**src/rtl/arb_merge_pkg.sv**
```systemverilog
// arb_merge_pkg: shared helpers, channel index type and pointer reset value for arb_merge_rr_sync
package arb_merge_pkg;
  localparam int MAX_CH = 16;
  function automatic int clog2(input int n);
    int r;
    r = 0;
    while ((1 << r) < n) r++;
    return r;
  endfunction
  typedef logic [clog2(MAX_CH)-1:0] ch_idx_t;
  function automatic int ptr_rst(input int n_ch);
    return n_ch - 1;
  endfunction
endpackage

```
**src/rtl/arb_in_fifo.sv**
```systemverilog
// arb_in_fifo: per-channel synchronous FIFO; an extra wrap bit on each pointer separates full from empty
module arb_in_fifo
  import arb_merge_pkg::*;
#(
  parameter int WIDTH = 8,
  parameter int DEPTH = 2
) (
  input  logic             clk,
  input  logic             rst,
  input  logic             push_i,
  input  logic             pop_i,
  input  logic [WIDTH-1:0] wdata_i,
  output logic             full_o,
  output logic             empty_o,
  output logic [WIDTH-1:0] rdata_o
);
  localparam int AW = clog2(DEPTH);
  logic [AW:0] wr_q, wr_d, rd_q, rd_d;
  logic [WIDTH-1:0] mem_q [DEPTH];
  logic do_push, do_pop;
  assign empty_o = wr_q == rd_q;
  assign full_o = (wr_q[AW] != rd_q[AW]) && (wr_q[AW-1:0] == rd_q[AW-1:0]);
  assign do_push = push_i & ~full_o;
  assign do_pop = pop_i & ~empty_o;
  assign rdata_o = mem_q[rd_q[AW-1:0]];
  always_comb begin
    wr_d = do_push ? wr_q + (AW+1)'(1) : wr_q;
    rd_d = do_pop ? rd_q + (AW+1)'(1) : rd_q;
  end
  always_ff @(posedge clk or posedge rst) begin
    if (rst) begin
      wr_q <= '0;
      rd_q <= '0;
    end else begin
      wr_q <= wr_d;
      rd_q <= rd_d;
    end
  end
  always_ff @(posedge clk) begin
    if (do_push && !rst) mem_q[wr_q[AW-1:0]] <= wdata_i;
  end
endmodule

```
**src/rtl/arb_merge_rr_sync.sv**
```systemverilog
// arb_merge_rr_sync: N-to-1 round-robin merge of per-channel FIFOs into a registered valid/ready output.
// Define ARB_LOCK_EN to add i_last/o_last and keep the grant on one channel until its last beat.
module arb_merge_rr_sync
  import arb_merge_pkg::*;
#(
  parameter int N_CH       = 8,
  parameter int DATA_WIDTH = 8,
  parameter int FIFO_DEPTH = 2
) (
  input  logic                       clk,
  input  logic                       rst,
  input  logic [N_CH-1:0]            i_valid,
  input  logic [N_CH*DATA_WIDTH-1:0] i_data,
  output logic [N_CH-1:0]            o_ready,
  output logic                       o_valid,
  output logic [DATA_WIDTH-1:0]      o_data,
  output logic [clog2(N_CH)-1:0]     o_src,
  input  logic                       i_ready
`ifdef ARB_LOCK_EN
  ,
  input  logic [N_CH-1:0]            i_last,
  output logic                       o_last
`endif
);
  localparam int SW = clog2(N_CH);
`ifdef ARB_LOCK_EN
  localparam int FW = DATA_WIDTH + 1;
`else
  localparam int FW = DATA_WIDTH;
`endif
  logic [N_CH-1:0] full, empty, req, elig, pop;
  logic [FW-1:0] head [N_CH];
  logic [FW-1:0] head_g;
  logic load, take, last_g;
  int gnt;
  logic o_valid_q, o_valid_d;
  logic [DATA_WIDTH-1:0] o_data_q, o_data_d;
  logic [SW-1:0] o_src_q, o_src_d;
  ch_idx_t ptr_q, ptr_d;
  for (genvar k = 0; k < N_CH; k++) begin : g_ch
    logic [FW-1:0] wd;
`ifdef ARB_LOCK_EN
    assign wd = {i_last[k], i_data[k*DATA_WIDTH +: DATA_WIDTH]};
`else
    assign wd = i_data[k*DATA_WIDTH +: DATA_WIDTH];
`endif
    arb_in_fifo #(.WIDTH(FW), .DEPTH(FIFO_DEPTH)) u_fifo (
      .clk     (clk),
      .rst     (rst),
      .push_i  (i_valid[k]),
      .pop_i   (pop[k]),
      .wdata_i (wd),
      .full_o  (full[k]),
      .empty_o (empty[k]),
      .rdata_o (head[k])
    );
  end
  assign o_ready = ~full;
  assign req = ~empty;
`ifdef ARB_LOCK_EN
  logic lock_q, lock_d, o_last_q, o_last_d;
  ch_idx_t lch_q, lch_d;
  assign elig = lock_q ? req & (N_CH'(1) << lch_q) : req;
  assign last_g = head_g[FW-1];
  assign o_last = o_last_q;
  always_comb begin
    lock_d = take ? ~last_g : lock_q;
    lch_d = take ? ch_idx_t'(gnt) : lch_q;
    o_last_d = take ? last_g : o_last_q;
  end
  always_ff @(posedge clk or posedge rst) begin
    if (rst) begin
      lock_q <= 1'b0;
      lch_q <= '0;
      o_last_q <= 1'b0;
    end else begin
      lock_q <= lock_d;
      lch_q <= lch_d;
      o_last_q <= o_last_d;
    end
  end
`else
  assign elig = req;
  assign last_g = 1'b1;
`endif
  // Scan downward so the surviving match is the nearest one after ptr.
  always_comb begin
    gnt = 0;
    for (int i = N_CH; i >= 1; i--)
      if (elig[(int'(ptr_q) + i) % N_CH]) gnt = (int'(ptr_q) + i) % N_CH;
    load = ~o_valid_q | i_ready;
    take = load & |elig;
    pop = take ? N_CH'(1) << gnt : '0;
    head_g = head[gnt];
  end
  always_comb begin
    o_valid_d = take | (o_valid_q & ~i_ready);
    o_data_d = take ? head_g[DATA_WIDTH-1:0] : o_data_q;
    o_src_d = take ? SW'(gnt) : o_src_q;
    ptr_d = (take & last_g) ? ch_idx_t'(gnt) : ptr_q;
  end
  always_ff @(posedge clk or posedge rst) begin
    if (rst) begin
      o_valid_q <= 1'b0;
      o_data_q <= '0;
      o_src_q <= '0;
      ptr_q <= ch_idx_t'(ptr_rst(N_CH));
    end else begin
      o_valid_q <= o_valid_d;
      o_data_q <= o_data_d;
      o_src_q <= o_src_d;
      ptr_q <= ptr_d;
    end
  end
  assign o_valid = o_valid_q;
  assign o_data = o_data_q;
  assign o_src = o_src_q;
endmodule

```
**config.mk**
```make
export PLATFORM = asap7
export DESIGN_NAME = arb_merge_rr_sync
export DESIGN_NICKNAME = d
export VERILOG_FILES = /design/src/rtl/arb_merge_pkg.sv /design/src/rtl/arb_in_fifo.sv /design/src/rtl/arb_merge_rr_sync.sv
export SDC_FILE = /design/constraint.sdc
export NUM_CORES = 1
export LEC_CHECK = 0
export BUFFER_PORTS_ARGS = -buffer_cell BUFx2_ASAP7_75t_R
export CORE_MARGIN = 0.75
export CORE_UTILIZATION = 35
export CORNER = WC
export CTS_CLUSTER_DIAMETER = 8
export DETAILED_ROUTE_END_ITERATION = 8
export PLACE_DENSITY_LB_ADDON = 0.12
export SYNTH_ARGS = -nofsm -noshare
export SYNTH_HDL_FRONTEND = slang
export SYNTH_SLANG_ARGS = --single-unit
```
**constraint.sdc**
```tcl
# times in ps, capacitances in fF
create_clock -name clk -period 815 [get_ports clk]
set_input_delay 40.75 -clock clk [delete_from_list [all_inputs] [get_ports clk]]
set_output_delay 40.75 -clock clk [all_outputs]
set_load 2 [all_outputs]
```
# After elaboration in Yosys (flattened, before gate mapping)
# Memories as Yosys holds them, arrays and structs flattened.
# Cells that the tools add are included.
# word_totals
regBits	47
mem_count	8
in_bits	75
ramBits	128
# mem_list
memory	depth	width	read_ports	rd_ports_with_merged_regs	write_ports	line_no	text
g_ch[0].u_fifo.mem_q	2	8	1	0	1	arb_in_fifo.sv:19	logic [WIDTH-1:0] mem_q [DEPTH];
g_ch[1].u_fifo.mem_q	2	8	1	0	1	arb_in_fifo.sv:19	
g_ch[2].u_fifo.mem_q	2	8	1	0	1	arb_in_fifo.sv:19	
g_ch[3].u_fifo.mem_q	2	8	1	0	1	arb_in_fifo.sv:19	
g_ch[4].u_fifo.mem_q	2	8	1	0	1	arb_in_fifo.sv:19	
g_ch[5].u_fifo.mem_q	2	8	1	0	1	arb_in_fifo.sv:19	
2 more memories	-	-	-	-	-	-	
# classes
n_eq_ne	24
bitwise	49
n_reduce_logical	26
magnitude_cmp	9
n_addsub	24
mux	52
shift	1
# op_table
op	n
$mux W32	8
$lt A4 B5 Y1 const B	8
$add A2 B1 Y2 const B	16
$ge A32 B4 Y1 const B	1
$mux W1	32
$not A32 Y32	1
$shl A1 B32 Y8 const A	1
$bmux W1 S3	8
$bmux W8 S3	1
$mux W8	3
$reduce_or A3 Y1	8
$and A1 B1 Y1	18
$not A1 Y1	18
$eq A2 B2 Y1	8
$logic_and A1 B1 Y1	16
$not A8 Y8	2
$add A3 B3 Y3 const B	4
$and A1 B1 Y1 const A	8
$eq A1 B1 Y1	8
$ne A1 B1 Y1	8
$reduce_or A8 Y1	1
$add A3 B1 Y3 const B	2
$add A3 B2 Y3 const B	2
$or A1 B1 Y1	2
$logic_not A1 Y1	1

# Depth between registers and ports, before layout
# logic_depth
word_depth	18
ltp_mapped	14
ltp_nobuf	11

# By module
# A second synthesis with hierarchy kept.
# hier_totals
hier_cells	1427
hier_area_um2	171.359
# modules_own_cells
module	cells_per_inst	area_each_um2	n_inst	seq_area_each_um2
arb_in_fifo	112	14.493	8	6.182
arb_merge_rr_sync	531	55.419	1	5.686

# Worst setup path before layout
# Ideal clock, no wire load.
# synth_timing
kind	register -> register
from	register ptr_q[0]
to	register o_data_q[0], in the netlist o_data[0]
slack_ps	106.4
required_ps	801.2
period_less_slack_ps	708.6
arrival_time_ps	694.8
setup_time_ps	13.8
path_stages_with_launch	14
cell_sequence	DFFASRHQNx1 -> BUFx3 -> NAND2x2 -> OR3x1 -> AND5x2 -> AOI21x1 -> AO21x1 -> OA211x2 -> AO21x1 -> OA21x2 -> BUFx6f -> AO33x2 -> AO221x1 -> AO222x2
# synth_between
elab_chain_len	16
word_cells_on_any_way	44
# synth_lines
item	line_no	text
from (decl)	arb_merge_rr_sync.sv:39	ch_idx_t ptr_q, ptr_d;
from (signal assigned)	arb_merge_rr_sync.sv:107	ptr_q <= ch_idx_t'(ptr_rst(N_CH));
from (signal assigned)	arb_merge_rr_sync.sv:112	ptr_q <= ptr_d;
$add A3 B1 Y3	arb_merge_rr_sync.sv:90	if (elig[(int'(ptr_q) + i) % N_CH]) gnt = (int'(ptr_q) + i) % N_CH;
$bmux W1 S3	arb_merge_rr_sync.sv:90	
$mux W1 (not written as such) (2 in a row)	arb_merge_rr_sync.sv:90	
$mux W32 (7 in a row)	arb_merge_rr_sync.sv:90	
$mux W32 *	arb_merge_rr_sync.sv:90	
$not A32 Y32 (not written as such) *	arb_merge_rr_sync.sv:94	head_g = head[gnt];
$bmux W8 S3 *	arb_merge_rr_sync.sv:94	
$mux W8 (not written as such) * (2 in a row)	arb_merge_rr_sync.sv:94	
to (signal assigned)	arb_merge_rr_sync.sv:110	o_data_q <= o_data_d;
to (decl)	arb_merge_rr_sync.sv:37	logic [DATA_WIDTH-1:0] o_data_q, o_data_d;
# Mark *: on every way between the ends. The rest lies on a longest branch, timed or not. The select of a mux whose other input is x is not followed.
# A chain may end at the register's enable or synchronous reset.

# Worst setup path after layout
# Ends and elaborated chain as after synthesis.

==> run metrics <==
result of the run=complete, no violations; commonest register cell after synthesis=DFFHQNx1; half-perimeter wire length after detailed placement=2350 µm; maximum operating frequency=1250 MHz; number of setup violations in the final report=0; Final nets=1,429; remaining max-slew budget at the tightest pin=22.2%; global routing usage summed across all routing layers=8.97%; cell chosen for the clock root=BUFx4; Resized cells post-CTS=0; Slew Viols, Final=0; Ports=95; Distinct cells, synth=41; Placer Congestion=0.591; count of input and output buffers=94; TNS Setup=0 ps; cell mode on critical path=OA211x2; post-synthesis instance total=948; nature of the critical path startpoint=flop; category of the most critical setup path=reg -> reg; kind of cell adding the most delay to the critical path=compound AO/OA/AOI/OAI gates; Synth top cells by count=NOR2x1 (143), AO21x1 (135), DFFHQNx1 (128); total length of routed wires=3210 µm; detailed-router iteration count before antenna repair=4; max-cap viol count=0; dominant cell type by area after synthesis=DFFHQNx1; pin slew with the least headroom to its limit=249 ps; Area growth syn-to-layout=28.1%; initial drt markers=202; CORE AREA=372 µm²; insertion delay to the later sink of the worst-skew pair=132 ps; # DRC=0; number of warnings printed during yosys synthesis=1; sum of overflow across all layers after global routing=0; vias in the first global route=9,567; post-synthesis sequential element count=175; Max H-tree Level=4; top-area cell type share of the netlist area=28.2%; number of fill cells=2,015; starting density of the core=35.6%; clock slew at the register clock pins of the worst setup and hold paths=29 ps; Slowest Stage Delay on Critical Path=144 ps; drt wl/cell=2.13 µm; async set or reset register ratio after synthesis=26.9%; cell types occupying the most area after synthesis=DFFHQNx1 (28%), DFFASRHQNx1 (13%), NOR2x1 (9.5%); number of CTS-inserted buffers=17; die extent in x=20.9 µm; setup repair after global routing missed its margin=no; largest net degree at the start of global routing=38; DRT antenna net count=0; element type at the critical path end=flop; number of antenna diodes=0; final clock skew=10.2 ps; proportion of synthesized chip area in sequential cells=41.7%; critical-path cell list=INVx2 > AND4x1 > OR5x1 > OA211x2 > OA211x2 > AO21x1 > OA21x2 > AO33x2 > AO221x1 > AO222x2; total clock sinks=175; synthesized area=132 µm²; total vias in the final route=10,300; count of buffering cells on the critical path with inverters included=1; proportion of layout cells with a drive suffix above 1=42.1%; Syn Area/Cell=0.139 µm²; worst reg2reg setup slack=17 ps; Vias per Instance=6.82; data arrival time of the critical path=915 ps; first-pass GRT wire length=4920 µm; Die Ht=20.9 µm; count leader, synth=NOR2x1; TritonCTS clock tree=done; std cell rows=71; Clock Path Buffers=2; standard cell with the maximum stage delay on the critical path=DFFASRHQNx1; Die ar.=438 µm²; largest fanout of any net on the critical path=20; type of the tightest min-delay check=in -> reg; final hold violation count=0; final worst path period need=798 ps; final clock period utilization by the worst path=97.9%; CP required=932 ps
## layout by cell type, fill, tap and decap left out, types with 2 or more instances in the layout
cell            n
OAI21x1        21
AOI21x1        41
AND3x1         32
AO32x1          8
AND2x2         43
BUFx3           3
CKINVDCx11      2
INVx1          27
AND4x1         21
AO222x2         5
AO221x1        17
NAND2x1        76
DFFHQNx1      128
BUFx2         390
XNOR2x2        34
OR5x1          10
INVx6           4
OR3x1           6
XNOR2x1         6
DFFASRHQNx1    47
OA21x2         10
CKINVDCx6p67    2
OR2x2          13
OR4x1          21
BUFx10         17
TIEHIx1        47
INVx3           2
AO33x2         11
CKINVDCx8       2
XOR2x2         22
OA211x2         3
NOR2x1        143
INVx5           3
AND5x1          2
AO21x1        135
## per-layer routing
| metal | part of all wire [%] | wire [µm] | track usage (%) |
|---|---|---|---|
| M2 | 44 | 1400 | 21.6 |
| M3 | 49 | 1580 | 18.3 |
| M4 | 5.7 | 182 | 1.97 |
| M5 | 1.6 | 51 | 1.67 |
| M6 | 0 | 0 | 0 |
| M7 | 0 | 0 | 0 |
## registers in the layout, summed over array words and instances (netlist names)
name / count
ptr_q: 3
o_src: 3
g_ch.u_fifo.rd_q: 16
g_ch.u_fifo.wr_q: 16
o_valid: 1
o_data: 8
g_ch.u_fifo.mem_q: 128
## path summary, 6_finish.rpt
| path | depth (start not counted) | start | end |
|---|---|---|---|
| setup / recovery | 10 | ptr_q[0]$_DFFE_PP1P_ | o_data[0]$_DFFE_PP0P_ |
| hold / removal | 4 | i_valid[7] | g_ch[7].u_fifo.wr_q[1]$_DFFE_PP0P_ |
| setup reg to reg | 10 | ptr_q[0]$_DFFE_PP1P_ | o_data[0]$_DFFE_PP0P_ |
| hold reg to reg | 1 | o_src[1]$_DFFE_PP0P_ | o_src[1]$_DFFE_PP0P_ |
| max in group asynchronous | 6 | rst | ptr_q[2]$_DFFE_PP1P_ |
| min in group asynchronous | 5 | rst | g_ch[5].u_fifo.rd_q[0]$_DFFE_PP0P_ |
## worst min-delay path: stages
cell and delay [ps]:
BUFx2 23, BUFx2 29, AND3x1 27, XNOR2x2 39
## final cells by class
| class | instances | area (µm²) | share of cell area (%) |
|---|---|---|---|
| inverters | 30 | 1.39 | 0.818 |
| flip-flops and latches | 175 | 55.1 | 32.6 |
| clock buffers | 18 | 3.57 | 2.11 |
| clock inverters | 14 | 3.22 | 1.90 |
| multi-input cells | 689 | 70.9 | 41.9 |
| well taps | 142 | 4.14 | 2.45 |
| repair buffers | 394 | 28.8 | 17.0 |
| tie cells | 47 | 2.06 | 1.21 |
## kinds of logic after synthesis
group | Yosys count | synth area share [%]
buffers and inverters | 83 | 4.60
other | 1 | 0.0331
AND/OR/NAND/NOR | 372 | 25.7
flip-flops | 175 | 41.7
AO/OA/AOI/OAI | 254 | 20.2
XOR/XNOR | 63 | 7.72
## stage by stage
| step | utilization (%) | worst slack, ps | cells | hold WS (ps) | cell area, µm² |
|---|---|---|---|---|---|
| 6_report | 45.6 | 17.2 | 1509 | 6.27 | 169 |
| 5_1_grt | 45.6 | 1.16 | 1509 | 0.979 | 169 |
| 4_1_cts | 45.0 | 14.8 | 1480 | -54.8 | 167 |
| 3_5_place_dp | 38.3 | 26.2 | 1199 | 81.5 | 142 |
| 3_3_place_gp | 38.3 | 27.3 | 1199 | 81.3 | 142 |
| 2_1_floorplan | - | 106 | 994 | 53.5 | 134 |
## repair_timing
action | 4_1_cts | 5_1_grt
setup endpoints to repair | 0 | 4
hold endpoints to repair | 168 | 45
setup buffers | 0 | 2
hold buffers | 249 | 27
Power is left out: the tool's default activity adds up to more than one toggle a clock period on the data nets, which glitch-free logic cannot reach.
